===== config.mk =====
export PLATFORM = asap7
export DESIGN_NAME = md_hazard_ctrl_flat
export DESIGN_NICKNAME = d
export VERILOG_FILES = /design/src/rtl/md_hazard_ctrl_if.sv /design/src/rtl/md_hazard_ctrl.sv /design/src/flat_wrapper.sv
export SDC_FILE = /design/constraint.sdc
export NUM_CORES = 1
export LEC_CHECK = 0
export BUFFER_PORTS_ARGS = -buffer_cell BUFx2_ASAP7_75t_R
export CAP_MARGIN = 5
export CORE_MARGIN = 2.5
export CORE_UTILIZATION = 35
export CORNER = BC
export DETAILED_ROUTE_END_ITERATION = 6
export REMOVE_ABC_BUFFERS = 1
export SETUP_SLACK_MARGIN = 50.0
export SLEW_MARGIN = 20
export SYNTH_ARGS = -nofsm -noshare
export SYNTH_HDL_FRONTEND = slang
export SYNTH_SLANG_ARGS = --single-unit

===== constraint.sdc =====
# times in ps, capacitances in fF
create_clock -name clk -period 280 [get_ports clk]
set_input_delay 42 -clock clk [delete_from_list [all_inputs] [get_ports clk]]
set_output_delay 42 -clock clk [all_outputs]
set_load 0.5 [all_outputs]

===== src/rtl/md_hazard_ctrl_if.sv =====
// Signal bundle between the hazard controller and the pipeline around it:
// decode-stage operand info, E/M producer info, HI/LO issue, and the
// resulting enables, flush and status outputs.
interface md_hazard_ctrl_if;
  logic [4:0]  D_rs;
  logic [4:0]  D_rt;
  logic [1:0]  D_Tuse_rs;
  logic [1:0]  D_Tuse_rt;
  logic        D_is_md;
  logic [4:0]  E_WriteRegAddr;
  logic [1:0]  E_T_new;
  logic        E_CU_EN_RegWrite;
  logic [4:0]  M_WriteRegAddr;
  logic [1:0]  M_T_new;
  logic        M_CU_EN_RegWrite;
  logic        E_md_start;
  logic        E_md_is_div;
  logic        ext_freeze;
  logic        HCU_EN_PC;
  logic        HCU_EN_FD;
  logic        HCU_EN_DE;
  logic        HCU_EN_EM;
  logic        HCU_FLUSH_DE;
  logic        md_busy;
  logic        md_done;
  logic [15:0] stall_cnt;
  logic        md_err;

  // Pipeline side: drives stage information, observes control outputs
  modport master (
    output D_rs, D_rt, D_Tuse_rs, D_Tuse_rt, D_is_md,
    output E_WriteRegAddr, E_T_new, E_CU_EN_RegWrite,
    output M_WriteRegAddr, M_T_new, M_CU_EN_RegWrite,
    output E_md_start, E_md_is_div, ext_freeze,
    input  HCU_EN_PC, HCU_EN_FD, HCU_EN_DE, HCU_EN_EM, HCU_FLUSH_DE,
    input  md_busy, md_done, stall_cnt, md_err
  );

  // Controller side
  modport slave (
    input  D_rs, D_rt, D_Tuse_rs, D_Tuse_rt, D_is_md,
    input  E_WriteRegAddr, E_T_new, E_CU_EN_RegWrite,
    input  M_WriteRegAddr, M_T_new, M_CU_EN_RegWrite,
    input  E_md_start, E_md_is_div, ext_freeze,
    output HCU_EN_PC, HCU_EN_FD, HCU_EN_DE, HCU_EN_EM, HCU_FLUSH_DE,
    output md_busy, md_done, stall_cnt, md_err
  );
endinterface


===== src/rtl/md_hazard_ctrl.sv =====
// Pipeline hazard controller: Tuse/Tnew register-hazard detection against
// the E and M producers, HI/LO unit busy tracking with a down-counter FSM,
// stage enables / D-E bubble insertion, and a saturating stall counter.
module md_hazard_ctrl #(
  parameter int MULT_CYC = 5,
  parameter int DIV_CYC  = 10
) (
  input logic             clk,
  input logic             reset,
  md_hazard_ctrl_if.slave bus
);

  typedef enum logic {S_IDLE, S_BUSY} state_t;

  localparam logic [3:0] MULT_N = 4'(MULT_CYC);
  localparam logic [3:0] DIV_N  = 4'(DIV_CYC);

  state_t      r_state;
  logic [3:0]  r_md_cnt;
  logic        r_md_done;
  logic        r_md_err;
  logic [15:0] r_stall_cnt;

  logic w_haz_rs;
  logic w_haz_rt;
  logic w_md_haz;
  logic w_stall;
  logic w_busy;

  // A consumer conflicts with a producer when it needs the value earlier
  // than the producer can forward it; $0 and unused operands never conflict.
  function automatic logic reg_haz(input logic [4:0] src, input logic [1:0] tuse,
                                   input logic [4:0] dst, input logic [1:0] tnew,
                                   input logic we);
    return (src != 5'd0) && (tuse != 2'd3) && we && (src == dst) && (tuse < tnew);
  endfunction

  assign w_busy = (r_state == S_BUSY);

  // Hazard detection and stall decision
  always_comb begin
    w_haz_rs = reg_haz(bus.D_rs, bus.D_Tuse_rs, bus.E_WriteRegAddr, bus.E_T_new, bus.E_CU_EN_RegWrite)
             | reg_haz(bus.D_rs, bus.D_Tuse_rs, bus.M_WriteRegAddr, bus.M_T_new, bus.M_CU_EN_RegWrite);
    w_haz_rt = reg_haz(bus.D_rt, bus.D_Tuse_rt, bus.E_WriteRegAddr, bus.E_T_new, bus.E_CU_EN_RegWrite)
             | reg_haz(bus.D_rt, bus.D_Tuse_rt, bus.M_WriteRegAddr, bus.M_T_new, bus.M_CU_EN_RegWrite);
    w_md_haz = bus.D_is_md & (w_busy | bus.E_md_start);
    w_stall  = (w_haz_rs | w_haz_rt | w_md_haz) & ~bus.ext_freeze;
  end

  // Stage enables: freeze holds everything, stall holds F/D and bubbles D/E
  always_comb begin
    bus.HCU_EN_PC    = 1'b1;
    bus.HCU_EN_FD    = 1'b1;
    bus.HCU_EN_DE    = 1'b1;
    bus.HCU_EN_EM    = 1'b1;
    bus.HCU_FLUSH_DE = 1'b0;
    if (bus.ext_freeze) begin
      bus.HCU_EN_PC = 1'b0;
      bus.HCU_EN_FD = 1'b0;
      bus.HCU_EN_DE = 1'b0;
      bus.HCU_EN_EM = 1'b0;
    end else if (w_stall) begin
      bus.HCU_EN_PC    = 1'b0;
      bus.HCU_EN_FD    = 1'b0;
      bus.HCU_FLUSH_DE = 1'b1;
    end
  end

  // HI/LO unit FSM; the countdown keeps running under freeze so the unit
  // finishes on schedule, but new starts are only taken when not frozen.
  always_ff @(posedge clk) begin
    if (!reset) begin
      r_state   <= S_IDLE;
      r_md_cnt  <= 4'd0;
      r_md_done <= 1'b0;
      r_md_err  <= 1'b0;
    end else begin
      r_md_done <= 1'b0;
      case (r_state)
        S_IDLE: begin
          if (bus.E_md_start && !bus.ext_freeze) begin
            r_md_cnt <= bus.E_md_is_div ? DIV_N : MULT_N;
            r_state  <= S_BUSY;
          end
        end
        S_BUSY: begin
          r_md_cnt <= r_md_cnt - 4'd1;
          if (bus.E_md_start) r_md_err <= 1'b1;
          if (r_md_cnt == 4'd1) begin
            r_state   <= S_IDLE;
            r_md_done <= 1'b1;
          end
        end
        default: r_state <= S_IDLE;
      endcase
    end
  end

  // Saturating count of hazard-stall cycles (freeze cycles excluded)
  always_ff @(posedge clk) begin
    if (!reset)
      r_stall_cnt <= 16'd0;
    else if (w_stall && (r_stall_cnt != 16'hFFFF))
      r_stall_cnt <= r_stall_cnt + 16'd1;
  end

  assign bus.md_busy   = w_busy;
  assign bus.md_done   = r_md_done;
  assign bus.md_err    = r_md_err;
  assign bus.stall_cnt = r_stall_cnt;

endmodule


===== src/flat_wrapper.sv =====
// flat-port wrapper written by rule: the top's interface ports become plain ports
module md_hazard_ctrl_flat 
#(
  parameter int MULT_CYC = 5,
  parameter int DIV_CYC  = 10
)
  (clk, reset, bus_D_rs, bus_D_rt, bus_D_Tuse_rs, bus_D_Tuse_rt, bus_D_is_md, bus_E_WriteRegAddr, bus_E_T_new, bus_E_CU_EN_RegWrite, bus_M_WriteRegAddr, bus_M_T_new, bus_M_CU_EN_RegWrite, bus_E_md_start, bus_E_md_is_div, bus_ext_freeze, bus_HCU_EN_PC, bus_HCU_EN_FD, bus_HCU_EN_DE, bus_HCU_EN_EM, bus_HCU_FLUSH_DE, bus_md_busy, bus_md_done, bus_stall_cnt, bus_md_err);
  md_hazard_ctrl_if bus_i ();
  input logic clk;
  input logic reset;
  input wire logic [$bits(bus_i.D_rs)-1:0] bus_D_rs;
  input wire logic [$bits(bus_i.D_rt)-1:0] bus_D_rt;
  input wire logic [$bits(bus_i.D_Tuse_rs)-1:0] bus_D_Tuse_rs;
  input wire logic [$bits(bus_i.D_Tuse_rt)-1:0] bus_D_Tuse_rt;
  input wire logic [$bits(bus_i.D_is_md)-1:0] bus_D_is_md;
  input wire logic [$bits(bus_i.E_WriteRegAddr)-1:0] bus_E_WriteRegAddr;
  input wire logic [$bits(bus_i.E_T_new)-1:0] bus_E_T_new;
  input wire logic [$bits(bus_i.E_CU_EN_RegWrite)-1:0] bus_E_CU_EN_RegWrite;
  input wire logic [$bits(bus_i.M_WriteRegAddr)-1:0] bus_M_WriteRegAddr;
  input wire logic [$bits(bus_i.M_T_new)-1:0] bus_M_T_new;
  input wire logic [$bits(bus_i.M_CU_EN_RegWrite)-1:0] bus_M_CU_EN_RegWrite;
  input wire logic [$bits(bus_i.E_md_start)-1:0] bus_E_md_start;
  input wire logic [$bits(bus_i.E_md_is_div)-1:0] bus_E_md_is_div;
  input wire logic [$bits(bus_i.ext_freeze)-1:0] bus_ext_freeze;
  output wire logic [$bits(bus_i.HCU_EN_PC)-1:0] bus_HCU_EN_PC;
  output wire logic [$bits(bus_i.HCU_EN_FD)-1:0] bus_HCU_EN_FD;
  output wire logic [$bits(bus_i.HCU_EN_DE)-1:0] bus_HCU_EN_DE;
  output wire logic [$bits(bus_i.HCU_EN_EM)-1:0] bus_HCU_EN_EM;
  output wire logic [$bits(bus_i.HCU_FLUSH_DE)-1:0] bus_HCU_FLUSH_DE;
  output wire logic [$bits(bus_i.md_busy)-1:0] bus_md_busy;
  output wire logic [$bits(bus_i.md_done)-1:0] bus_md_done;
  output wire logic [$bits(bus_i.stall_cnt)-1:0] bus_stall_cnt;
  output wire logic [$bits(bus_i.md_err)-1:0] bus_md_err;
  assign bus_i.D_rs = bus_D_rs;
  assign bus_i.D_rt = bus_D_rt;
  assign bus_i.D_Tuse_rs = bus_D_Tuse_rs;
  assign bus_i.D_Tuse_rt = bus_D_Tuse_rt;
  assign bus_i.D_is_md = bus_D_is_md;
  assign bus_i.E_WriteRegAddr = bus_E_WriteRegAddr;
  assign bus_i.E_T_new = bus_E_T_new;
  assign bus_i.E_CU_EN_RegWrite = bus_E_CU_EN_RegWrite;
  assign bus_i.M_WriteRegAddr = bus_M_WriteRegAddr;
  assign bus_i.M_T_new = bus_M_T_new;
  assign bus_i.M_CU_EN_RegWrite = bus_M_CU_EN_RegWrite;
  assign bus_i.E_md_start = bus_E_md_start;
  assign bus_i.E_md_is_div = bus_E_md_is_div;
  assign bus_i.ext_freeze = bus_ext_freeze;
  assign bus_HCU_EN_PC = bus_i.HCU_EN_PC;
  assign bus_HCU_EN_FD = bus_i.HCU_EN_FD;
  assign bus_HCU_EN_DE = bus_i.HCU_EN_DE;
  assign bus_HCU_EN_EM = bus_i.HCU_EN_EM;
  assign bus_HCU_FLUSH_DE = bus_i.HCU_FLUSH_DE;
  assign bus_md_busy = bus_i.md_busy;
  assign bus_md_done = bus_i.md_done;
  assign bus_stall_cnt = bus_i.stall_cnt;
  assign bus_md_err = bus_i.md_err;
  md_hazard_ctrl #(.MULT_CYC(MULT_CYC), .DIV_CYC(DIV_CYC)) u_core (.clk(clk), .reset(reset), .bus(bus_i));
endmodule

=== Word level (Yosys, flattened, before mapping) ===
Index checks and enable logic that the tools add are counted.

* Shift-type cells: 0
* Equality and inequality tests: 9
* Bitwise operators: 9
* Div/mod/pow operators: 0
* Reductions and logical operators: 21
* Multiply operators: 0
* Add/subtract/negate cells: 2
* $lt $le $gt $ge: 4
* Mux-type cells: 12

{| class="wikitable"
|+ Operator list
! operator !! number
|-
| equality test 5 bit || 4
|-
| adder 16 x 1 -> 16 bit, second input constant || 1
|-
| logical AND 1 bit || 16
|-
| inequality test 16 bit, second input constant || 1
|-
| nonzero test 5 bit || 2
|-
| < comparator 2 bit || 4
|-
| 2-to-1 mux 1 bit || 8
|-
| 2-to-1 mux 4 bit || 2
|-
| case mux 4 bit (2 select lines) || 1
|-
| OR 1 bit || 5
|-
| equality test 4 x 1 -> 1 bit, second input constant || 1
|-
| inequality test 2 bit, second input constant || 2
|-
| AND reduction 2 bit || 2
|-
| subtractor 4 x 1 -> 4 bit, second input constant || 1
|-
| bitwise AND 1 bit || 2
|-
| inequality test 2 x 1 -> 1 bit, second input constant || 1
|-
| inverter 1 bit || 2
|-
| case mux 1 bit (2 select lines) || 1
|-
| zero test 1 bit || 1
|}

* Flip-flop bits (word level): 23
* Bits in latches: 0
* ROM bits: 0
* Memories kept: 0
* Output and inout port bits: 24
* Memory bits (writable): 0

=== Longest topological paths before layout ===
Gate-level depths: netlist of the first run.

* Depth after elaboration: 11
* Mapped depth: 9

=== Worst setup path after synthesis of the first run ===
No wires, ideal clock.

* Kind: register to register
* Start point: register u_core.r_stall_cnt[1] (netlist: u_core.bus.stall_cnt[1])
* End point: register u_core.r_stall_cnt[4] (netlist: u_core.bus.stall_cnt[4])
* Library setup time: 10.1 ps
* Path slack: 30.1 ps
* Arrival time: 239.8 ps
* Path buffers: 1
* Cell stages (with the launch flop): 9
* Required time: 269.9 ps
* Cell sequence: DFFHQNx1 -> OR4x2 -> OR5x1 -> OR4x2 -> NOR2x2 -> BUFx6f -> OR5x2 -> OAI21x1 -> OA211x2

* Word-level cells in the longest chain between the ends: 2
* Elaborated cells on any way between the ends: 3
* Those cells by class: 1 x add/sub; 1 x eq/ne; 1 x reduce/logical

{| class="wikitable"
|+ RTL lines
! what !! RTL line !! RTL
|-
| start, declared || md_hazard_ctrl.sv:22 || <nowiki>logic [15:0] r_stall_cnt;</nowiki>
|-
| start signal, assigned || md_hazard_ctrl.sv:104 || <nowiki>r_stall_cnt <= r_stall_cnt + 16'd1;</nowiki>
|-
| branches (longest 2 deep; another with adder 16 x 1 -> 16 bit) || -- ||
|}

Parallel ways; which one is timed is not known.
A chain may end at the register's enable or synchronous reset.

=== Worst setup path after layout of the first run ===
* Start point: input port bus_M_WriteRegAddr[0]
* End point: output port bus_HCU_EN_PC

* Word-level cells in the longest chain between the ends: 9
* Elaborated cells on any way between the ends: 13
* Those cells by class: 2 x eq/ne; 2 x mux; 5 x bitwise; 4 x reduce/logical

{| class="wikitable"
|+ RTL lines
! what !! RTL line !! RTL
|-
| start, declared || flat_wrapper.sv:19 || <nowiki>input wire logic [$bits(bus_i.M_WriteRegAddr)-1:0] bus_M_WriteRegAddr;</nowiki>
|-
| equality test 5 bit || md_hazard_ctrl.sv:35 || <nowiki>return (src != 5'd0) && (tuse != 2'd3) && we && (src == dst) && (tuse < tnew);</nowiki>
|-
| logical AND 1 bit (2 in a row) || md_hazard_ctrl.sv:35 ||
|-
| OR 1 bit (on tied branches) || md_hazard_ctrl.sv:43, md_hazard_ctrl.sv:45 ||
|-
| OR 1 bit (*) (2 in a row) || md_hazard_ctrl.sv:47 || <nowiki>w_stall = (w_haz_rs | w_haz_rt | w_md_haz) & ~bus.ext_freeze;</nowiki>
|-
| bitwise AND 1 bit (*) || md_hazard_ctrl.sv:47 ||
|-
| 2-to-1 mux 1 bit (*) || md_hazard_ctrl.sv:62 || <nowiki>end else if (w_stall) begin</nowiki>
|-
| 2-to-1 mux 1 bit (*) || md_hazard_ctrl.sv:57 || <nowiki>if (bus.ext_freeze) begin</nowiki>
|-
| end, declared || flat_wrapper.sv:25 || <nowiki>output wire logic [$bits(bus_i.HCU_EN_PC)-1:0] bus_HCU_EN_PC;</nowiki>
|}

Mark *: on every way between the ends. The rest lies on a longest branch, timed or not.

==> results.txt, run 1 <==
* Run status: completed
- Clock tree synthesis inserted a total of 3 buffers.
- Type of the worst setup path: primary input to output port
- Crit-path max FO: 2
- Setup TNS Final: 0 ps
* Kind of cell adding the most delay to the critical path: compound AO/OA/AOI/OAI gates
- Initial core utilization: 37.20%
* IO Pins: 60
* Via Count: 1900
- Simple-Gate Fraction of Synth Area: 21.12%
* Diode count: 0
* Average detailed-routed wire length per instance: 1.838 µm
* TritonCTS clock tree: built
- The synthesized netlist devotes 26.21% of its cell area to compound gates.
- After synthesis, the largest family of logic cells by area is compound AO/OA/AOI/OAI gates.
- The clock network accounts for 20.9% of the total power.
* Proportion of power drawn by combinational gates: 30.8%
- Relative to the synthesized area, the layout overhead comes to 30.88%.
- Placed Area: 29.55 µm²
* Slew headroom: 85.56%
* Filler instances: 336
- M2 demand-to-capacity share in global routing: 7.649%
- Floorplan die area: 175.2 µm²
- For this run, the slowest stage of the critical path takes 27 ps.
- From bottom edge to top edge, the die measures 13.24 µm.
* Chain of cells forming the critical path: BUFx12f > XNOR2x2 > OA211x2 > AND4x1 > AO21x1 > OA211x2 > OR4x1 > INVx1 > BUFx3
- Max rail drop VDD: 1775 µV
* Global-route track usage on M4: 3.411%
- DRC violation count after routing: 0
* Share of the yosys chip area belonging to registers: 28.24%
- The clock passes through at most 2 buffers.
- The endpoint identified for the worst register-to-register timing path is u_core.bus.stall_cnt[4].
* Cell count of the worst reg-to-reg path: 7
* Num Clock Sinks: 23
- Origin of the critical flop-to-flop path: u_core.bus.stall_cnt[4]
- Pint: 198.9 µW
- Placer congestion estimate: 0.5414
- Number of hold violations in the final report: 0
- M3 track demand over resource: 6.604%
- Syn. warnings: 1
* Number of different library cells in the post-synthesis netlist: 33
- Across the routed clock network, the largest skew measured is 3.257 ps.
- The floorplan has 29 rows.
* Power density normalized to cell area: 8771 mW/mm²
- The worst path needs 242.3 ps of the cycle, external delays included.
* Number of routed nets with antenna violations: 0
- The final layout contains 293 nets.
- Together, buffers and inverters on the worst path number 3.
- Sequential cell area: 6.707 µm²
- For the pin with the worst max-slew slack, the measured transition is 46.21 ps.
- Counting stages on the worst path, the most repeated cell is OA211x2_ASAP7_75t_R.
- Switching power as a share of total power: 27.05%
- In this run the number of H-tree levels came out at 1.
- For this run, the total global-route usage over all layers was measured as 3.874%.
- Across all register-to-register paths, the minimum setup slack is 49 ps.
* Area of the core: 63.85 µm²
- Clock-pin slew was measured on the worst setup and hold paths at 29 ps.
- Grt peak-use layer: M2
- Switching power of the nets: 73.74 µW
* Area occupied by multi-input gates: 15.13 µm²
- Entering global routing, the biggest net connects 20 pins.
- The path class of the tightest hold or removal check is primary input to flip-flop.
- STA classifies the critical path startpoint as a primary input.
* Insertion delay to the later sink of the worst-skew pair: 36 ps
* WL final: 577 µm
* Violation count after the first detailed-routing iteration: 49
- Clock root cell: BUFx2_ASAP7_75t_R
* Post-Route Hold Slack: 32.61 ps
- Before antenna repair, the detailed router went through 2 iterations.
- Share of power burned in registers: 48.4%
* Syn Area/Cell: 0.1263 µm²
* Detailed-routed wire length on M3: 233 µm
- STA puts the critical path data required time at 238 ps.
- Finished Layout Cells: 314
* Slowest cell on crit path: OA211x2_ASAP7_75t_R
- Startpoint of the lowest-slack hold path: bus_E_md_start
- Leakage power of the design: 21.45 nW
- IO Port Bufs: 59
- Detailed Place HPWL: 481.9 µm
- The synthesized design contains 23 register bits.
- In the routed layout, each cell is associated on average with a via count of 6.051.
- Post-route fraction of the period consumed by the critical path: 86.54%
- Share of final-layout standard cells stronger than drive strength 1: 58.20%
- The number of global-route vias before repair is 1885.
- The die is 13.24 µm wide.
* Post-route total power: 272.6 µW
- Arrival time at the worst endpoint: 200 ps
* Capturing element type of the critical path: output port
- After synthesis the cells add up to 23.75 µm².
- After routing the design area is 31.08 µm².
- In this run, placement finished with an instance count of 303.
- The first global-routing pass estimated 910 µm of wire.
- Summing the areas of all fa, ha and maj instances in the mapped netlist gives 0% of the synthesized area.
* Setup violators final: 0
- In the synthesized netlist, the number of instances is 188.
- After detailed routing, the wire length on M2 is 219 µm.
- Detailed routing placed a total of 97 µm of wire on M4.
- RSZ-0062 raised after global routing: yes
- Worst Hold Path EP: u_core.bus.md_err
- Hold_buf cts: 0
- For this run the aggregate overflow at the end of global routing stands at 0.
- The worst hold path was traced through 3 stages.
- The max-slew violation total from the final report came to 0.
- Maximum clock frequency: 4.127 GHz
- The synthesized netlist devotes 15.53% of its cell area to XOR and XNOR gates.
- Max cap viols: 0
timing repair:
| action | CTS | global route |
|---|---|---|
| endpoints found under the setup margin | 15 | 13 |
| pin swaps | 11 | 8 |
| setup buffers | 4 | 2 |
| cloned | 1 | 0 |
| resized for setup | 12 | 4 |
| hold endpoints to repair | 0 | 0 |
worst register-to-register path, stage by stage (launching register included):
cell and delay, ps:
DFFHQNx1_ASAP7_75t_R 42, OR4x2_ASAP7_75t_R 34, OR5x1_ASAP7_75t_R 39, OR4x2_ASAP7_75t_R 43, NOR2x2_ASAP7_75t_R 16, OR2x2_ASAP7_75t_R 19, OR2x2_ASAP7_75t_R 15, OA211x2_ASAP7_75t_R 18
flip-flops by register name, summed over array words and instances (netlist names):
name,cells
u_core.bus.stall_cnt,16
u_core.r_md_cnt,4
u_core.bus.md_busy,1
u_core.bus.md_done,1
u_core.bus.md_err,1
power groups by stage:
stage	Combinational, mW	Sequential [mW]	Clock (mW)
floorplan	0.0536	0.137	0
global placement	0.0805	0.137	0
detailed placement	0.0805	0.137	0
CTS	0.0830	0.132	0.0583
global route	0.0873	0.132	0.0615
finish	0.0839	0.132	0.0569
cells in the mapped netlist:
master                count  share of area, %
AND3x1_ASAP7_75t_R        7               2.6
AOI221x1_ASAP7_75t_R      2               1.7
AO22x1_ASAP7_75t_R        3               1.7
OR4x1_ASAP7_75t_R         2              0.86
NOR2x2_ASAP7_75t_R        1              0.61
BUFx2_ASAP7_75t_R         5               1.5
INVx1_ASAP7_75t_R        32               5.9
NOR2x1_ASAP7_75t_R        1              0.37
OR4x2_ASAP7_75t_R         6               2.9
AOI21x1_ASAP7_75t_R       4               2.0
BUFx3_ASAP7_75t_R         1              0.37
OR5x2_ASAP7_75t_R         2               1.1
AND2x2_ASAP7_75t_R        3               1.1
OR2x2_ASAP7_75t_R         4               1.5
OAI21x1_ASAP7_75t_R      12               5.9
OA22x2_ASAP7_75t_R        1              0.61
OA211x2_ASAP7_75t_R      17               8.3
XNOR2x2_ASAP7_75t_R      22                15
OR3x4_ASAP7_75t_R         3               1.7
OA222x2_ASAP7_75t_R       1              0.74
XOR2x2_ASAP7_75t_R        1              0.68
BUFx5_ASAP7_75t_R         1              0.49
OR3x1_ASAP7_75t_R         5               1.8
AO21x1_ASAP7_75t_R        6               2.2
NAND2x1_ASAP7_75t_R       2              0.74
AO32x1_ASAP7_75t_R        1              0.49
OR2x4_ASAP7_75t_R         2              0.98
DFFHQNx1_ASAP7_75t_R     23                28
OA21x2_ASAP7_75t_R        6               2.6
AND4x1_ASAP7_75t_R        7               3.0
BUFx6f_ASAP7_75t_R        1              0.61
OR5x1_ASAP7_75t_R         2              0.98
OR3x2_ASAP7_75t_R         2              0.86
logic make-up (layout without fill, tap and decap cells):
kind of cell	count (synthesis)	count (layout)
AOI/OAI and AO/OA	53	53
xor gates and xnor gates	23	23
buffers and inverters	40	107
DFF	23	23
and+or+nand+nor	49	50
worst max path at each step:
stage / to / slack [ps] / startpoint / cells after the start
global placement: u_core.bus.stall_cnt[4] / 17 / bus_D_rt[0] / 10
detailed placement: u_core.bus.stall_cnt[4] / 15 / bus_D_rt[0] / 10
CTS: bus_HCU_EN_PC / 37 / bus_D_rt[0] / 9
global route: bus_HCU_EN_PC / 34 / bus_D_rt[0] / 9
floorplan: u_core.bus.stall_cnt[13] / -6 / bus_M_WriteRegAddr[0] / 8
finish: bus_HCU_EN_PC / 38 / bus_M_WriteRegAddr[0] / 9
layout by cell type (no fill, tap or decap), drive strengths merged:
cell / n
OR2: 6
XOR2: 1
NOR2: 3
OR4: 8
AO21: 6
OA21: 6
AO32: 1
INV: 32
AND4: 7
OA211: 17
AND2: 3
AOI221: 2
XNOR2: 22
OA22: 1
OR5: 4
NAND2: 2
OR3: 10
AO22: 3
OA222: 1
DFFHQN: 23
BUF: 75
AND3: 7
AOI21: 4
OAI21: 12
cell type report:
type	count	share of cell area, %
multi-input combinational	126	48.69
sequential	23	21.58
timing repair buffer	71	18.76
tap	58	5.441
inverter	32	4.597
clock buffer	4	0.9381
metal layers:
layer	vias to the layer above	share of wire, %
M1	802	-
M2	989	38
M3	90	40
M4	19	17
M5	0	4.5
M6	0	0
M7	-	0
through the flow:
stage	utilization, %	setup slack (ps)
after detailed placement	46.29	14.99
after floorplan	-	-5.590
after global placement	46.29	16.88
after global routing	48.69	33.71
after CTS	48.02	37.03
final	48.69	37.69
Power figures use the tool's default switching activity.
==> run 2, diff against run 1 <==
--- a/config.mk
+++ b/config.mk
@@ -5,7 +5,7 @@
 export SDC_FILE = /design/constraint.sdc
 export NUM_CORES = 1
 export LEC_CHECK = 0
-export BUFFER_PORTS_ARGS = -buffer_cell BUFx2_ASAP7_75t_R
+export BUFFER_PORTS_ARGS = -buffer_cell BUFx4_ASAP7_75t_R
 export CAP_MARGIN = 5
 export CORE_MARGIN = 2.5
 export CORE_UTILIZATION = 35
==> results.txt, run 2 (same netlist as run 1, synthesis figures left out) <==
- Routability-driven placement finished with a final weighted congestion of 0.5300.
- Via Count: 1933
- The routed design could run at a clock period as short as 244.5 ps.
- Hold Path Cell Cnt: 2
* Insertion delay to the later sink of the worst-skew pair: 37 ps
* Initial core utilization: 37.20%
* Clock root cell: BUFx2_ASAP7_75t_R
- The startpoint identified for the worst register-to-register timing path is u_core.bus.stall_cnt[3].
* Cell Rows: 29
- Final Max Tran Viols: 0
* IO Port Bufs: 59
- The total overflow left after global routing is 0.
- Setup repair after global routing could not meet its margin everywhere.
- Number of hold violations in the final report: 0
- DRC violation count after routing: 0
- Of the total power, registers draw 43.3%.
- Post-synthesis to final-layout area growth: 39.96%
- Per report_power, the combinational group accounts for 30.9% of the total.
* Detailed Place HPWL: 498.2 µm
* Average detailed-routed wire length per instance: 1.899 µm
* Pint: 228.0 µW
- In the global route stage, overall resource usage came out at 4.033%.
- At the pin with the least slew margin, the transition time is 45.83 ps.
- Worst Setup Slack, final: 35.51 ps
- WL final: 600 µm
* Maximum clock frequency: 4.090 GHz
* Pre-CTS setup slack: 14.58 ps
* Share of final-layout standard cells stronger than drive strength 1: 59.69%
- Summed over all nets, wire length on M3 after detailed routing comes to 250 µm.
* Hold_buf cts: 0
* Worst clock skew: 4.553 ps
- Of all nets on the critical path, the largest fanout is 2.
- The worst setup path is of the primary input to output port kind.
- Maximum buffer depth of the clock tree: 2
- Capturing element type of the critical path: output port
- Max reg flops: 16
- TritonCTS built the clock tree.
- The worst setup path is launched from a primary input.
- Worst path required time: 238 ps
* Type of the tightest min-delay check: primary input to flip-flop
- Across all register-to-register paths, the minimum setup slack is 50 ps.
- The floorplan step defined a die boundary enclosing 175.2 µm².
- Max rail drop VDD: 2390 µV
- After the last flow step, the layout net total stands at 295.
- Dividing the detail-routed via count by the number of cells gives 6.117.
- STA puts the critical path data arrival time at 202 ps.
- RR Endpoint: u_core.bus.stall_cnt[14]
- Run status: completed
* Die extent in x: 13.24 µm
* H-tree depth reported by CTS: 1
- Clock network fraction of design power: 25.7%
* Violation count after the first detailed-routing iteration: 54
- Diode count: 0
* Num Clock Sinks: 23
- The first global-routing pass estimated 930 µm of wire.
- Largest net degree at the start of global routing: 20
* Height of the die: 13.24 µm
- Net switching is 25.08% of the power.
- Measured against its own limit, the worst slew margin works out to 85.68%.
- Clock tree synthesis inserted a total of 3 buffers.
- In this run the remaining antenna-violating nets after routing total 0.
* Register clock-pin slew on the reported worst setup and hold paths: 31 ps
- Most frequent cells in the layout: 52 x BUFx4_ASAP7_75t_R, 28 x INVx1_ASAP7_75t_R, 23 x DFFHQNx1_ASAP7_75t_R, 22 x XNOR2x2_ASAP7_75t_R, 17 x OA211x2_ASAP7_75t_R
* Leakage power of the design: 23.88 nW
- The number of global-route vias before repair was 1884.
* Switching power of the nets: 76.34 µW
- Worst Hold Path EP: u_core.bus.stall_cnt[11]
- Of the available clock period, the critical path in the final layout requires 87.32%.
* Power density normalized to cell area: 9155 mW/mm²
* Area of the core: 63.85 µm²
* IO Pins: 60
- Number of iterations in the first detailed-routing pass: 3
- Setup violations remaining at the end of the flow were counted as 0.
- M4 Routed Length: 111 µm
- The worst hold path begins at reset.
- Setup TNS Final: 0 ps
* Max cap viols: 0
* DRT M2 WL: 212 µm
- The number of cells on the worst reg-to-reg path is 6.
* Most common library cell in the layout ignoring fill and taps: BUFx4_ASAP7_75t_R
==> run 2: layout make-up <==
cell class	count	area [µm²]
well taps	58	1.691
inverters	32	1.487
clock buffers	4	0.4520
flip-flops and latches	23	6.707
multi-input cells	126	15.15
repair buffers	73	7.757
fillers	347	30.60
==> run 2: power groups by stage <==
stage               Clock [mW]  Sequential [mW]  Combinational [mW]
floorplan                    0            0.137              0.0536
global placement             0            0.137              0.0893
detailed placement           0            0.137              0.0891
CTS                     0.0787            0.132              0.0938
global route            0.0818            0.132              0.0977
finish                  0.0783            0.132              0.0942
==> run 2: worst max-delay path by stage <==
stage               slack (ps)                  endpoint                   from
finish                      36             bus_HCU_EN_PC            bus_D_rt[0]
floorplan                   -6  u_core.bus.stall_cnt[13]  bus_M_WriteRegAddr[0]
global placement            15   u_core.bus.stall_cnt[5]       bus_D_Tuse_rs[1]
detailed placement          15   u_core.bus.stall_cnt[8]       bus_D_Tuse_rs[1]
CTS                         36             bus_HCU_EN_PC            bus_D_rt[0]
global route                31             bus_HCU_EN_PC            bus_D_rt[0]
==> run 2: through the flow <==
| stage | instance area [µm²] | power, mW | hold slack, ps | utilization, % | instances |
|---|---|---|---|---|---|
| after global routing | 33.24 | 0.3118 | 29.22 | 52.07 | 316 |
| after floorplan | 23.04 | 0.1907 | 38.94 | - | 180 |
| after global placement | 31.27 | 0.2260 | 40.96 | 48.98 | 303 |
| after detailed placement | 31.27 | 0.2257 | 41.41 | 48.98 | 303 |
| after CTS | 33.08 | 0.3043 | 29.52 | 51.82 | 315 |
| final | 33.24 | 0.3043 | 30.50 | 52.07 | 316 |
==> run 2: per-layer routing <==
metal / track usage [%] / share of wire (%) / up-vias
M7: 0 / 0 / -
M6: 0 / 0 / 0
M5: 1.499 / 4.2 / 0
M4: 3.746 / 19 / 23
M3: 7.178 / 42 / 101
M2: 7.518 / 35 / 1003
M1: - / - / 806
==> run 2: timing repair <==
action | CTS | global route
gates resized for setup | 21 | 2
hold endpoints to repair | 0 | 0
setup endpoints to repair | 15 | 10
gates cloned | 1 | 0
setup buffers | 7 | 1
pin swaps | 16 | 7
==> run 2: worst max-delay path: stages <==
cell	delay, ps
BUFx12f_ASAP7_75t_R	9
XNOR2x2_ASAP7_75t_R	23
OA211x2_ASAP7_75t_R	24
AND4x1_ASAP7_75t_R	12
AO21x1_ASAP7_75t_R	17
OA211x2_ASAP7_75t_R	27
OR4x1_ASAP7_75t_R	26
INVx2_ASAP7_75t_R	9
BUFx6f_ASAP7_75t_R	12
==> run 3, diff against run 2 <==
--- a/config.mk
+++ b/config.mk
@@ -5,6 +5,7 @@
 export SDC_FILE = /design/constraint.sdc
 export NUM_CORES = 1
 export LEC_CHECK = 0
+export ABC_AREA = 1
 export BUFFER_PORTS_ARGS = -buffer_cell BUFx4_ASAP7_75t_R
 export CAP_MARGIN = 5
 export CORE_MARGIN = 2.5
==> results.txt, run 3 <==
- The flow ran to the end, and the final reports show no timing, DRC or antenna violations.
* Hold Path Cell Cnt: 2
* Number of different library cells in the post-synthesis netlist: 29
- Violation count after the first detailed-routing iteration: 26
- The floorplan step defined a die boundary enclosing 200.9 µm².
* Post-synthesis to final-layout area growth: 28.25%
- Fill cells in the final layout number 421.
* Worst clock skew: 3.760 ps
* Final Max Tran Viols: 0
* Clock root cell: BUFx2_ASAP7_75t_R
- Max reg flops: 16
* Slew headroom: 83.78%
- Via Count: 2086
* Post-synth ARST share: 0%
- The first TritonRoute pass finished after 2 iterations.
* Max rail drop VDD: 1906 µV
- The later pin in the worst-skew pair is clocked with a latency of 37 ps.
- Detailed Place HPWL: 561.5 µm
- Kind of start point of the critical path: primary input
- Leaving out fill and tap cells, the most frequent cell in the layout is BUFx4_ASAP7_75t_R.
- Setup repair after global routing left no endpoint under its margin.
- The worst path needs 222.0 ps of the cycle, external delays included.
- In this run, CTS created clock tree buffers numbering 3.
- Leakage power of the design: 24.32 nW
* Most frequent cells in the layout: 59 x BUFx4_ASAP7_75t_R, 37 x NAND2x1_ASAP7_75t_R, 33 x INVx1_ASAP7_75t_R, 23 x OAI21x1_ASAP7_75t_R, 21 x DFFHQNx1_ASAP7_75t_R
- For this run, the number of Yosys warnings is 1.
* DRC violation count after routing: 0
- Max cap viols: 0
- IO Pins: 60
* Cell Rows: 33
- Cell count of the worst reg-to-reg path: 9
- Maximum buffer depth of the clock tree: 2
- In this run the most critical hold path is launched from reset.
- Top cell type's share of synthesized area: 22.76%
- Diode count: 0
- Setup TNS Final: 0 ps
- After detailed routing, the number of vias per cell comes to 5.668.
* Area of the core: 81.31 µm²
* WL final: 651 µm
* Grt total ovfl: 0
- For this design the ratio of total power to cell area is 7658 mW/mm².
* Syn Area/Cell: 0.1228 µm²
* TritonCTS clock tree: built
- FF-to-FF setup slack: 62 ps
- Static timing analysis puts the maximum clock frequency at 4.504 GHz.
- Area of the mapped netlist: 29.47 µm²
* Setup violators final: 0
* Placer congestion estimate: 0.5100
- In this run the worst setup path begins at bus_D_rs[2].
- Number of routed nets with antenna violations: 0
- The tightest min-delay check is of the primary input to flip-flop type.
- Share of final-layout standard cells stronger than drive strength 1: 40.40%
* Gate count of the mapped netlist: 240
- GRT Resource Usage Total: 4.048%
* IO Port Bufs: 59
* Type of the worst setup path: primary input to output port
* H-tree depth reported by CTS: 1
* RR Endpoint: u_core.bus.stall_cnt[2]
- Post-route fraction of the period consumed by the critical path: 79.29%
- Initial core utilization: 36.24%
- For the pin with the worst max-slew slack, the measured transition is 51.89 ps.
* Share of the yosys chip area belonging to registers: 22.76%
- Origin of the critical flop-to-flop path: u_core.bus.stall_cnt[0]
* Sequential cell area: 6.736 µm²
* Register bit total from synthesis: 23
- Among all cell types in the netlist, the one instantiated most often is NAND2x1_ASAP7_75t_R.
- Height of the die: 14.18 µm
- Global-route wire length before repair: 1.027 mm
* Number of hold violations in the final report: 0
- Worst path required time: 238 ps
- Largest net degree at the start of global routing: 16
- Die extent in x: 14.18 µm
- For hold timing, the worst endpoint is u_core.r_md_cnt[2].
- Area occupied by multi-input gates: 20.44 µm²
- Hold_buf cts: 0
- Clock-pin slew was measured on the worst setup and hold paths at 28 ps.
- Average detailed-routed wire length per instance: 1.769 µm
- Area contributors post-synth: DFFHQNx1_ASAP7_75t_R 23%, NAND2x1_ASAP7_75t_R 11%, XOR2x2_ASAP7_75t_R 11%
- Post-route total power: 289.4 µW
- Fin nets: 339
- By count the netlist is led by 37 x NAND2x1_ASAP7_75t_R, 35 x INVx1_ASAP7_75t_R, 23 x DFFHQNx1_ASAP7_75t_R, 23 x OAI21x1_ASAP7_75t_R, 20 x XOR2x2_ASAP7_75t_R.
* Crit-path max FO: 3
* Most used flip-flop cell after synthesis: DFFHQNx1_ASAP7_75t_R
- Num Clock Sinks: 23
- Of all cell types, the one taking the most synthesized area is DFFHQNx1_ASAP7_75t_R.
* Capturing element type of the critical path: output port
* Arrival time at the worst endpoint: 180 ps
- Number of global-route vias before repair: 2083
[run 3: cell types whose count changed after synthesis, sizes merged, moves of 6 or more]
| cell | change |
|---|---|
| NOR2 | +18 |
| XOR2 | +19 |
| XNOR2 | -13 |
| NOR3 | +8 |
| OA211 | -15 |
| NAND3 | +8 |
| OR4 | -6 |
| NAND2 | +35 |
| OAI21 | +11 |
| AOI21 | +12 |
| OR3 | -10 |
| AND4 | -6 |
[run 3: cell type report]
class	count	share of cell area, %
multi-input cells	172	54.09
flip-flops and latches	23	17.82
repair buffers	66	17.79
well taps	66	5.093
inverters	37	4.437
clock buffers	4	0.7716
[run 3: metal layers]
layer | track usage, % | share of wire (%) | vias up | wire (µm)
M4 | 2.976 | 14 | 34 | 90
M7 | 0 | 0 | - | 0
M5 | 1.933 | 7.4 | 0 | 48
M1 | - | - | 887 | -
M3 | 6.788 | 42 | 102 | 275
M2 | 8.370 | 36 | 1063 | 237
M6 | 0 | 0 | 0 | 0
[run 3: where the power goes]
| part | total, mW | leakage (nW) | switching [mW] | internal, mW |
|---|---|---|---|---|
| clock network | 0.0586 | 0.174 | 0.0394 | 0.0192 |
| registers | 0.132 | 3.86 | 0.00370 | 0.128 |
| logic | 0.0986 | 20.3 | 0.0440 | 0.0546 |
[run 3: worst max-delay path by stage]
stage | cells after the start | slack [ps] | end
floorplan | 10 | 15 | u_core.bus.stall_cnt[0]
global placement | 10 | 45 | bus_HCU_FLUSH_DE
detailed placement | 10 | 43 | bus_HCU_FLUSH_DE
CTS | 10 | 55 | bus_HCU_FLUSH_DE
global route | 9 | 50 | u_core.bus.stall_cnt[5]
finish | 10 | 58 | bus_HCU_FLUSH_DE
[run 3: critical path, stage by stage]
cell and delay [ps]:
BUFx4_ASAP7_75t_R 18, XOR2x2_ASAP7_75t_R 25, NOR2x1_ASAP7_75t_R 8, NAND2x1_ASAP7_75t_R 11
NOR2x1_ASAP7_75t_R 11, OAI21x1_ASAP7_75t_R 11, NAND2x1_ASAP7_75t_R 11, OAI21x1_ASAP7_75t_R 13
INVx1_ASAP7_75t_R 11, BUFx4_ASAP7_75t_R 20
[run 3: repair_timing]
action / 4_1_cts / 5_1_grt
resized for setup: 3 / 2
pin swaps: 1 / 3
setup endpoints to repair: 5 / 15
setup buffers: 2 / 1
hold endpoints to repair: 0 / 0
[run 3: cells by family after synthesis]
logic type      count (synthesis)  synth area share, %
flops                          23                22.76
compound gates                 57                22.41
simple gates                   86                31.17
xor+xnor                       29                15.78
buf+inv                        45                7.867
[run 3: stage by stage]
step	utilization [%]	instance area (µm²)	hold slack (ps)	cells	setup slack (ps)
4_1_cts	46.24	37.60	24.62	367	55.43
3_3_place_gp	45.62	37.09	40.79	361	45.16
2_1_floorplan	-	28.80	39.14	232	15.31
5_1_grt	46.48	37.79	23.69	368	50.39
3_5_place_dp	45.62	37.09	40.93	361	43.36
6_report	46.48	37.79	24.94	368	57.99
